$ cat config.mk
export PLATFORM = ihp-sg13g2
export DESIGN_NAME = matmul_tile_sched
export DESIGN_NICKNAME = d
export VERILOG_FILES = /design/src/rtl/matmul_pkg.sv /design/src/rtl/matmul_tile_sched_idx.sv /design/src/rtl/matmul_tile_sched.sv
export SDC_FILE = /design/constraint.sdc
export NUM_CORES = 1
export LEC_CHECK = 0
export ABC_AREA = 1
export BUFFER_PORTS_ARGS = -buffer_cell sg13g2_buf_2
export CORE_AREA = 18 18 81 84
export CTS_CLUSTER_SIZE = 8
export DETAILED_ROUTE_END_ITERATION = 10
export DIE_AREA = 0 0 99 102
export PLACE_DENSITY_LB_ADDON = 0.05
export SETUP_SLACK_MARGIN = 0.1
export SLEW_MARGIN = 30
export SYNTH_ARGS = -nofsm -noshare
export SYNTH_HDL_FRONTEND = slang
export SYNTH_SLANG_ARGS = --single-unit
$ cat constraint.sdc
create_clock -name clk -period 1.1 [get_ports clk]
set_clock_uncertainty 0.15 [all_clocks]
set_input_delay 0.055 -clock clk [delete_from_list [all_inputs] [get_ports clk]]
set_output_delay 0.055 -clock clk [all_outputs]
set_load 0.01 [all_outputs]
$ cat src/rtl/matmul_pkg.sv
// matmul_pkg: shared definitions for the matrix-multiply tile scheduler.
//   - state_t       : scheduler FSM encoding
//   - TILE/MAX_DIM  : tile edge and largest supported matrix dimension
//   - A_BASE/B_BASE : address-region bases for A and B tiles
//   - grid_of()     : tiles per matrix edge for a given dim (0 = illegal dim)
//   - jobs_of()     : total tile jobs (G^3) for a grid size
package matmul_pkg;

  localparam int TILE     = 4;
  localparam int MAX_DIM  = 8;
  localparam int GRID_MAX = MAX_DIM / TILE;

  localparam logic [3:0] DIM_TILE = 4'(TILE);
  localparam logic [3:0] DIM_MAX  = 4'(MAX_DIM);

  localparam logic [3:0] A_BASE = 4'b0000;
  localparam logic [3:0] B_BASE = 4'b1000;

  typedef enum logic [1:0] {
    IDLE  = 2'd0,
    ISSUE = 2'd1,
    DRAIN = 2'd2,
    FIN   = 2'd3
  } state_t;

  // Grid edge in tiles; 0 flags a dimension the datapath cannot handle.
  function automatic logic [1:0] grid_of(input logic [3:0] dim);
    if (dim == 4'd0 || dim > DIM_MAX) return 2'd0;
    else if (dim <= DIM_TILE)         return 2'd1;
    else                              return 2'd2;
  endfunction

  function automatic logic [3:0] jobs_of(input logic [1:0] g);
    return (g == 2'd2) ? 4'd8 : 4'd1;
  endfunction

endpackage

$ cat src/rtl/matmul_tile_sched_idx.sv
// tile_idx_counter: nested (i,j,k) tile-index counter, k innermost.
//   clk, rstn  : clock, async active-low reset
//   clr_i      : restart at (0,0,0)
//   adv_i      : step to the next (i,j,k) triple, wrapping after the last
//   grid_i     : grid edge G (indices run 0..G-1)
//   i_o/j_o/k_o: current indices
//   first_k_o  : k == 0
//   last_k_o   : k == G-1
//   wrap_o     : current triple is the final one of the product
module tile_idx_counter #(
  parameter int IDX_W = 1
) (
  input  logic             clk,
  input  logic             rstn,
  input  logic             clr_i,
  input  logic             adv_i,
  input  logic [IDX_W:0]   grid_i,
  output logic [IDX_W-1:0] i_o,
  output logic [IDX_W-1:0] j_o,
  output logic [IDX_W-1:0] k_o,
  output logic             first_k_o,
  output logic             last_k_o,
  output logic             wrap_o
);

  logic [IDX_W-1:0] i_q, j_q, k_q;
  logic [IDX_W-1:0] i_d, j_d, k_d;
  logic [IDX_W-1:0] top;

  // Highest legal index for this grid.
  assign top = IDX_W'(grid_i - 1'b1);

  always_comb begin
    i_d = i_q;
    j_d = j_q;
    k_d = k_q;
    if (clr_i) begin
      i_d = '0;
      j_d = '0;
      k_d = '0;
    end else if (adv_i) begin
      if (k_q != top) begin
        k_d = k_q + 1'b1;
      end else begin
        k_d = '0;
        if (j_q != top) begin
          j_d = j_q + 1'b1;
        end else begin
          j_d = '0;
          i_d = (i_q != top) ? i_q + 1'b1 : '0;
        end
      end
    end
  end

  always_ff @(posedge clk or negedge rstn) begin
    if (!rstn) begin
      i_q <= '0;
      j_q <= '0;
      k_q <= '0;
    end else begin
      i_q <= i_d;
      j_q <= j_d;
      k_q <= k_d;
    end
  end

  assign i_o       = i_q;
  assign j_o       = j_q;
  assign k_o       = k_q;
  assign first_k_o = (k_q == '0);
  assign last_k_o  = (k_q == top);
  assign wrap_o    = (i_q == top) && (j_q == top) && (k_q == top);

endmodule

$ cat src/rtl/matmul_tile_sched.sv
// matmul_tile_sched: turns one "multiply NxN" command into 4x4 tile jobs for
// the MAC engine, throttles outstanding jobs and reports completion.
//   clk, rstn        : clock, async active-low reset
//   start_i, dim_i   : command strobe and dimension (taken only in IDLE)
//   job_valid_o/ready: job handshake to the engine
//   job_a_addr_o     : A tile {2'b00,i,k}; job_b_addr_o: B tile {2'b10,k,j}
//   job_c_idx_o      : C tile {i,j}
//   job_acc_clr_o    : first k-step of a C tile
//   job_acc_last_o   : last k-step of a C tile
//   job_done_i       : one pulse per completed job, in issue order
//   busy_o           : command in flight
//   all_finish_o     : single pulse once every job has completed
//   err_o            : pulse on illegal dim or a done with nothing outstanding
module matmul_tile_sched
  import matmul_pkg::*;
#(
  parameter int MAX_OUTST = 2
) (
  input  logic       clk,
  input  logic       rstn,
  input  logic       start_i,
  input  logic [3:0] dim_i,
  output logic       job_valid_o,
  input  logic       job_ready_i,
  output logic [3:0] job_a_addr_o,
  output logic [3:0] job_b_addr_o,
  output logic [1:0] job_c_idx_o,
  output logic       job_acc_clr_o,
  output logic       job_acc_last_o,
  input  logic       job_done_i,
  output logic       busy_o,
  output logic       all_finish_o,
  output logic       err_o
);

  localparam logic [1:0] OUTST_MAX = 2'(MAX_OUTST);

  state_t     state_q, state_d;
  logic [1:0] grid_q, grid_d;
  logic [3:0] total_q, total_d;
  logic [1:0] outst_q, outst_d;
  logic [3:0] done_cnt_q, done_cnt_d;
  logic       valid_q, valid_d;
  logic       err_q, err_d;

  logic [1:0] grid_req;
  logic       start_ok, start_bad;
  logic       xfer, done_ok, done_bad;
  logic       ii, jj, kk, first_k, last_k, wrap;
  logic       in_issue;

  assign grid_req  = grid_of(dim_i);
  assign start_ok  = start_i && (state_q == IDLE) && (grid_req != 2'd0);
  assign start_bad = start_i && (state_q == IDLE) && (grid_req == 2'd0);
  assign xfer      = valid_q && job_ready_i;
  // A done with nothing outstanding is a protocol error and is dropped.
  assign done_ok   = job_done_i && (outst_q != 2'd0);
  assign done_bad  = job_done_i && (outst_q == 2'd0);

  tile_idx_counter #(.IDX_W(1)) u_idx (
    .clk       (clk),
    .rstn      (rstn),
    .clr_i     (start_ok),
    .adv_i     (xfer),
    .grid_i    (grid_q),
    .i_o       (ii),
    .j_o       (jj),
    .k_o       (kk),
    .first_k_o (first_k),
    .last_k_o  (last_k),
    .wrap_o    (wrap)
  );

  always_comb begin
    state_d    = state_q;
    grid_d     = grid_q;
    total_d    = total_q;
    outst_d    = outst_q;
    done_cnt_d = done_cnt_q;
    err_d      = start_bad || done_bad;

    if (start_ok) begin
      outst_d    = 2'd0;
      done_cnt_d = 4'd0;
    end else begin
      if (xfer && !done_ok)      outst_d = outst_q + 2'd1;
      else if (!xfer && done_ok) outst_d = outst_q - 2'd1;
      if (done_ok)               done_cnt_d = done_cnt_q + 4'd1;
    end

    unique case (state_q)
      IDLE: begin
        if (start_ok) begin
          grid_d  = grid_req;
          total_d = jobs_of(grid_req);
          state_d = ISSUE;
        end
      end
      ISSUE: begin
        if (xfer && wrap) state_d = DRAIN;
      end
      // Look at the post-update count so the finish pulse lands the cycle
      // right after the final done.
      DRAIN: begin
        if (done_cnt_d == total_q) state_d = FIN;
      end
      FIN: begin
        state_d = IDLE;
      end
      default: state_d = IDLE;
    endcase

    // Registered valid: drops the cycle after the window fills unless a done
    // frees a slot in the same cycle; only falls after a transfer.
    valid_d = (state_d == ISSUE) && (outst_d < OUTST_MAX);
  end

  always_ff @(posedge clk or negedge rstn) begin
    if (!rstn) begin
      state_q    <= IDLE;
      grid_q     <= 2'd0;
      total_q    <= 4'd0;
      outst_q    <= 2'd0;
      done_cnt_q <= 4'd0;
      valid_q    <= 1'b0;
      err_q      <= 1'b0;
    end else begin
      state_q    <= state_d;
      grid_q     <= grid_d;
      total_q    <= total_d;
      outst_q    <= outst_d;
      done_cnt_q <= done_cnt_d;
      valid_q    <= valid_d;
      err_q      <= err_d;
    end
  end

  // Job fields come straight from the index registers, so they only move on
  // a transfer; they read as zero outside ISSUE.
  assign in_issue       = (state_q == ISSUE);
  assign job_valid_o    = valid_q;
  assign job_a_addr_o   = in_issue ? (A_BASE | {2'b00, ii, kk}) : 4'd0;
  assign job_b_addr_o   = in_issue ? (B_BASE | {2'b00, kk, jj}) : 4'd0;
  assign job_c_idx_o    = in_issue ? {ii, jj} : 2'd0;
  assign job_acc_clr_o  = in_issue && first_k;
  assign job_acc_last_o = in_issue && last_k;
  assign busy_o         = (state_q != IDLE);
  assign all_finish_o   = (state_q == FIN);
  assign err_o          = err_q;

endmodule

==> results of run 1 <==
-- critical path, delay by kind of cell (launching register included) --
family | cells | cell delay (ns)
AO/OA/AOI/OAI | 3 | 0.24
XOR/XNOR | 1 | 0.11
buffers and inverters | 1 | 0.09
flip-flops | 1 | 0.20
AND/OR/NAND/NOR | 2 | 0.20
-- area by class of cell --
class / instances / area [µm²] / area share (%)
clock buffers: 7 / 59.88 / 2.485
inverters: 20 / 136.1 / 5.648
multi-input cells: 76 / 774.7 / 32.15
flip-flops and latches: 16 / 792.9 / 32.91
tie cells: 3 / 21.77 / 0.9036
repair buffers: 72 / 624.2 / 25.90
-- Yosys cell counts (2+ instances only) --
library cell  number  area (µm²)
a21oi_1            5       45.36
nand3_1            8       72.58
o21ai_1            6       54.43
inv_2              2       14.52
nor3_1             3       27.22
nor2_1            12       87.09
buf_1              7       50.80
nor2b_1            2       18.14
nand2b_1           2       18.14
xor2_1             3       43.55
nor2_2             4       43.55
xnor2_1            2       29.03
nand4_1            2       21.77
nand2_2            3       32.66
dfrbpq_1          16       783.8
inv_1             17       92.53
nand2_1           17       123.4
-- metal layers --
metal   vias to the layer above  wire length (µm)  track usage, %
Metal5                        -                 0               0
Metal4                        0               126               0
Metal3                       20              1315           7.395
Metal2                      401              1944           14.10
Metal1                      530                 -               -
-- power groups by stage --
stage	Combinational [mW]	Clock (mW)	Sequential (mW)
floorplan	0.562	0	1.26
global placement	0.936	0	1.25
detailed placement	0.949	0	1.25
CTS	1.07	0.245	1.25
global route	1.39	0.275	1.28
finish	1.24	0.239	1.26
-- state kept, by name, summed over array words and instances (netlist names) --
name	count
err_o	1
total_q	2
done_cnt_q	4
outst_q	2
job_valid_o	1
u_idx.i_o	1
state_q	2
u_idx.k_o	1
grid_q	1
u_idx.j_o	1
-- worst max-delay path by stage --
stage | startpoint | end | slack (ns) | cells after the start
finish | grid_q[0] | state_q[1] | -0.03 | 7
global route | grid_q[0] | state_q[1] | -0.13 | 7
CTS | grid_q[0] | state_q[1] | -0.01 | 7
detailed placement | state_q[0] | state_q[0] | -0.04 | 10
global placement | state_q[0] | state_q[0] | -0.01 | 10
floorplan | state_q[1] | state_q[0] | 0.04 | 9
-- stage by stage --
| step | cell area (µm²) | util [%] |
|---|---|---|
| after global placement | 2027 | 50.54 |
| after detailed placement | 2027 | 50.54 |
| final | 2410 | 60.09 |
| after global routing | 2410 | 60.09 |
| after floorplan | 1720 | - |
| after CTS | 2257 | 56.29 |
-- what timing repair did --
action | 4_1_cts | 5_1_grt
hold endpoints to repair | 1 | 0
pin swaps | 7 | 11
hold buffers | 1 | 0
endpoints found under the setup margin | 22 | 24
cloned | 0 | 0
setup buffers | 15 | 9
gates resized for setup | 14 | 20
-- cells by family (layout without fill, tap and decap cells) --
logic type                count (synthesis)  in the layout
AOI/OAI and AO/OA                        14             14
xor gates and xnor gates                  5              5
DFF                                      16             16
other                                     1              3
and+or+nand+nor                          57             57
buffers and inverters                    28             99
==> results.cfg, run 1 <==
[run_status]
status = finished, violations left
violations = setup timing

[critical_path]
cp_max_fo = 2
endpoint_kind = flop
cpPeakStageDelay_ns = 0.20
worstPathRequired_ns = 1.00
r2r-end = state_q[1]
reg2regPathDepth = 7
critPathArrivalTime_ns = 1.02
path_class = flop to flop
r2r_start = grid_q[0]
crit_chain = xnor2_1, nor2_2, o21ai_1, a21oi_2, nand3_1, buf_1, o21ai_1
path_common_cell = o21ai_1
ff2ff_setup_slack_ns = -0.03
startpoint_type = flop
slowest_stage = dfrbpq_2

[job]
maxCapViolCount = 0

[floorplan]
tap_cells = 0
die_w_um = 99
dieArea_um2 = 10100
initial_core_util_pct = 42.22
io_pins = 25
num_rows = 17
die_h_um = 102
coreArea_um2 = 4010

[clock_network]
cts_max_level = 2
insertion_delay_ns = 0.18
clockBufferDepth = 2
cts_buffers = 5
cts_tree = built
cts_root_buf = buf_2
cts_sinks = 16
path_clk_slew_ns = 0.05

[synthesis]
avgSynthCellArea_um2 = 13.99
muxShareOfSynthArea_pct = 0
synth_comb_area_leader = simple AND/OR/NAND/NOR gates
synthXorXnorAreaFrac_pct = 4.287
yosysUniqueCellTypes = 27
yosys_warnings = 1
synthSimpleGateAreaFrac_pct = 29.26
syn_inst = 121
synth_ff_type = dfrbpq_1
synth_compound_area_share_pct = 8.360
ys_ff_latch = 16
netlist_area_um2 = 1693
synth_seq_area_share_pct = 46.30

[place]
globalplace.congestion = 0.5087
dp_cells = 162
dp_hpwl_mm = 2.518
post-place-ws_ns = -0.04247
portBuffers = 21

[route]
detail-route-antenna-nets = 0
finalWirelength_mm = 3.386
drtPass1Iterations = 4
drt_iter0_markers = 33
wl_per_cell_um = 17.45
vias = 951
drc = 0
drt-vias-per-instance = 4.902

[cells_and_area]
syn2layout_area_growth_pct = 42.34
nets = 203
nFillCells = 235
stdcell_count = 194
drive_gt1_share_pct = 38.14
final_common_cell = buf_1
diodes = 0
layout_common_cells = buf_1 (41), buf_2 (34), nand2_1 (15)

[power]
power_mw = 2.743
swShare_pct = 31.40
peakVddDrop_mv = 6.699
power.switching_uw = 861.4
combPwrFrac_pct = 45.3
seq_power_share_pct = 45.9
pwr-share-clk_pct = 8.7
internal_power_mw = 1.882
p_leak_nw = 113.0
pwr_density_cell_nw_per_um2 = 1139

[worst_hold_path]
min_from = dim_i[2]
hold_end = grid_q[0]
hold_depth = 5
hold_class = input port to flop

[sta]
slew_violations = 0
drv_fanout = 0
setup_viol = 2
rsz0062_at_grt = yes
fin_crit_sh_pct = 102.3
setup_slack_ns = -0.02551
fmax_mhz = 888.5
finalHoldViolations = 0
tns_ns = -0.04556
hold_ws_ns = 0.02660
worst_pin_slew_ns = 0.2302
period_needed_ns = 1.126
relSlewSlack_pct = 90.82

[global_route]
grt_usage_pct = 5.204
grt_pass1_vias = 944
grt_max_degree = 9
gr-total-overflow = 0
antenna_found_initial = 0
grt_pass1_wl_mm = 5.630
Power figures use the tool's default switching activity.
==> inputs of run 2 (changes only) <==
Settings changed: MAX_ROUTING_LAYER from default to Metal4.
==> results.cfg, run 2 (same netlist as run 1, synthesis figures left out) <==
[critical_path]
cp_max_fo = 2
startpoint_type = flop
endpoint_kind = flop
worstPathRequired_ns = 1.00
path_class = flop to flop
critPathArrivalTime_ns = 1.03

[floorplan]
coreArea_um2 = 4010
dieArea_um2 = 10100
tap_cells = 0
die_w_um = 99
die_h_um = 102
num_rows = 17
io_pins = 25
initial_core_util_pct = 42.22

[place]
dp_hpwl_mm = 2.518
globalplace.congestion = 0.6316
portBuffers = 21
placed_area_um2 = 2027
dp_cells = 162

[clock_network]
cts_max_level = 2
cts_buffers = 5
cts_tree = built
insertion_delay_ns = 0.18
cts_root_buf = buf_2
clockBufferDepth = 2
path_clk_slew_ns = 0.05
cts_sinks = 16

[route]
wl_per_cell_um = 17.57
drc = 0
finalWirelength_mm = 3.409
drt-vias-per-instance = 4.923
drtPass1Iterations = 4
detail-route-antenna-nets = 0
vias = 955
drt_iter0_markers = 35

[power]
p_leak_nw = 113.0
peakVddDrop_mv = 6.702
power_mw = 2.745
pwr_density_cell_nw_per_um2 = 1139

[sta]
hold_ws_ns = 0.02716
fin_crit_sh_pct = 103.2
worst_pin_slew_ns = 0.2299
relSlewSlack_pct = 90.83
setup_viol = 3
finalHoldViolations = 0
rsz0062_at_grt = yes
slew_violations = 0
tns_ns = -0.06656
setup_slack_ns = -0.03511
period_needed_ns = 1.135
drv_fanout = 0
fmax_mhz = 881.0

[cells_and_area]
layout_common_cells = buf_1 (41), buf_2 (34), nand2_1 (15)
syn2layout_area_growth_pct = 42.34
nets = 203
regMostFlops = done_cnt_q
final_common_cell = buf_1
fin_area_um2 = 2410
drive_gt1_share_pct = 38.14
stdcell_count = 194
largest_register_ffs = 4
diodes = 0

[global_route]
grt_pass1_wl_mm = 5.630
grt_usage_pct = 7.185
gr-total-overflow = 0
antenna_found_initial = 0
grt_max_degree = 9
grt_pass1_vias = 951

[run_status]
violations = setup timing
status = finished, violations left

[job]
maxCapViolCount = 0

[worst_hold_path]
hold_class = input port to flop
[run 2: layout make-up]
cell class,instances,area (µm²)
clock buffers,7,59.88
fillers,235,1600
inverters,20,136.1
multi-input cells,76,774.7
flip-flops and latches,16,792.9
tie cells,3,21.77
repair buffers,72,624.2
[run 2: worst max-delay path, stage by stage (launching register included)]
cell      delay, ns
dfrbpq_2       0.20
xnor2_1        0.11
nor2_2         0.08
o21ai_1        0.08
a21oi_2        0.09
nand3_1        0.13
buf_1          0.09
o21ai_1        0.08
[run 2: per-layer routing]
layer	vias up	routed length (µm)	track usage [%]
Metal1	531	-	-
Metal2	409	2006	14.10
Metal3	15	1331	7.395
Metal4	0	70	0
Metal5	-	0	-
[run 2: report_power, final]
group	total (mW)	internal (mW)	switching, mW
registers	1.26	1.15	0.112
clock network	0.239	0.110	0.129
logic	1.25	0.623	0.623
total	2.75	1.88	0.863
[run 2: repair_timing]
item                       4_1_cts  5_1_grt
resized for setup               14       20
gates cloned                     0        0
setup endpoints to repair       22       24
hold endpoints to repair         1        0
pin swaps                        7       11
setup buffers                   15        9
hold buffers                     1        0
[run 2: path summary, 6_finish.rpt]
kind | startpoint | endpoint | slack, ns | cells past startpoint
max | grid_q[0] | state_q[1] | -0.04 | 7
min | dim_i[2] | grid_q[0] | 0.03 | 5
max reg2reg | grid_q[0] | state_q[1] | -0.04 | 7
min reg2reg | total_q[0] | total_q[0] | 0.16 | 2
max in group asynchronous | rstn | u_idx.i_o | 0.63 | 2
min in group asynchronous | rstn | outst_q[0] | 0.13 | 2
[run 2: stage by stage]
| step | setup WS [ns] | util (%) |
|---|---|---|
| 2_1_floorplan | 0.03573 | - |
| 3_3_place_gp | -0.01382 | 50.54 |
| 3_5_place_dp | -0.04247 | 50.54 |
| 4_1_cts | -0.01390 | 56.29 |
| 5_1_grt | -0.1295 | 60.09 |
| 6_report | -0.03511 | 60.09 |
==> inputs of run 3 (changes only) <==
Clock period 1.1 ns to 1.32 ns, I/O delays scaled along.
==> results.cfg, run 3 (same netlist as run 1, synthesis figures left out) <==
[run_status]
status = finished, final reports clean

[clock_network]
cts_max_level = 2
path_clk_slew_ns = 0.05
insertion_delay_ns = 0.18
cts_buffers = 5
cts_sinks = 16
clockBufferDepth = 2
cts_root_buf = buf_2
cts_tree = built

[critical_path]
path_common_cell = nand2_1
critPathArrivalTime_ns = 1.09
path_class = flop to flop
endpoint_kind = flop
ff2ff_setup_slack_ns = 0.15
r2r_start = outst_q[0]
timing.critical_path.depth = 9
startpoint_type = flop
cpPeakStageDelay_ns = 0.20
cp_max_fo = 6
crit_family = simple AND/OR/NAND/NOR gates
crit_chain = nor2_2, nor3_2, nand3_1, nand2_1, nand3_1, nand2_1, nand2_1, nand2_1, nand2_1
worstPathRequired_ns = 1.24
reg2regPathDepth = 9
r2r-end = state_q[0]
cp.buffers_inverters = 0
slowest_stage = dfrbpq_1

[global_route]
grt_pass1_wl_mm = 4.636
grt_pass1_vias = 766
antenna_found_initial = 0
gr-total-overflow = 0
grt_max_degree = 9
grt_usage_pct = 6.033

[cells_and_area]
layout_common_cells = buf_2 (26), nand2_1 (17), inv_1 (15)
multi_input_area_um2 = 722.1
regMostFlops = done_cnt_q
drive_gt1_share_pct = 29.49
nFillCells = 241
seqCellArea_um2 = 787.5
final_common_cell = buf_2
largest_register_ffs = 4
syn2layout_area_growth_pct = 19.08
fin_area_um2 = 2016
nets = 167
diodes = 0

[floorplan]
die_h_um = 102
coreArea_um2 = 4010
dieArea_um2 = 10100
io_pins = 25
initial_core_util_pct = 42.22
tap_cells = 0
num_rows = 17
die_w_um = 99

[sta]
worst_pin_slew_ns = 0.2332
fmax_mhz = 855.3
fin_crit_sh_pct = 88.58
setup_slack_ns = 0.1508
drv_fanout = 0
setup_viol = 0
rsz0062_at_grt = yes
slew_violations = 0
hold_ws_ns = 0.02216
period_needed_ns = 1.169
finalHoldViolations = 0
relSlewSlack_pct = 90.70
tns_ns = 0

[place]
portBuffers = 21
globalplace.congestion = 0.6261
dp_hpwl_mm = 2.441
placed_area_um2 = 1860
post-place-ws_ns = 0.1130

[worst_hold_path]
hold_depth = 5
min_from = job_ready_i
hold_end = u_idx.j_o
hold_class = input port to flop

[route]
drtPass1Iterations = 4
wl_per_cell_um = 19.69
drt_iter0_markers = 46
drt-vias-per-instance = 5.167
vias = 806
drc = 0
finalWirelength_mm = 3.072
detail-route-antenna-nets = 0

[power]
pwr_density_cell_nw_per_um2 = 970.3
peakVddDrop_mv = 6.123
p_leak_nw = 133.6

[job]
maxCapViolCount = 0
==> run 3: worst max path at each step <==
| stage | end | from | slack [ns] |
|---|---|---|---|
| 2_1_floorplan | state_q[0] | state_q[1] | 0.23 |
| 3_3_place_gp | state_q[0] | u_idx.k_o | 0.12 |
| 3_5_place_dp | state_q[0] | u_idx.k_o | 0.11 |
| 4_1_cts | state_q[0] | u_idx.k_o | 0.12 |
| 5_1_grt | state_q[0] | outst_q[0] | 0.06 |
| 6_report | state_q[0] | outst_q[0] | 0.15 |
==> run 3: cell type report <==
cell class                 instances  area share, %
clock buffer                       5          2.250
inverter                          20          6.031
multi-input combinational         76          35.82
sequential                        16          39.06
tie                                3          1.080
timing repair buffer              36          15.75
==> run 3: worst register-to-register path, stage by stage (launching register included) <==
cell and delay (ns):
dfrbpq_1 0.20, nor2_2 0.05, nor3_2 0.18, nand3_1 0.17, nand2_1 0.06, nand3_1 0.09
nand2_1 0.05, nand2_1 0.05, nand2_1 0.03, nand2_1 0.04
==> run 3: metrics by stage <==
stage                     cells  power (mW)  util, %
after floorplan             123       1.510        -
after global placement      141       1.738    46.38
after detailed placement    141       1.745    46.38
after CTS                   148       1.933    48.46
after global routing        156       2.090    50.27
final                       156       1.956    50.27
==> run 3: power by group <==
group | internal, mW | switching, mW
clock | 0.0749 | 0.104
sequential | 0.950 | 0.0961
combinational | 0.325 | 0.406
==> run 3: timing repair <==
action                                 in CTS  in global routing
setup buffers                               0                  8
hold buffers                                2                  0
pin swaps                                   0                  5
setup endpoints to repair                   1                 14
resized for setup                           1                  6
endpoints found under the hold margin       4                  0
==> run 3: routing by layer <==
layer / vias up / track usage (%) / wire length [µm]
Metal4: 0 / 0 / 55
Metal2: 338 / 11.24 / 1743
Metal3: 15 / 6.689 / 1273
Metal1: 453 / - / -
Metal5: - / - / 0
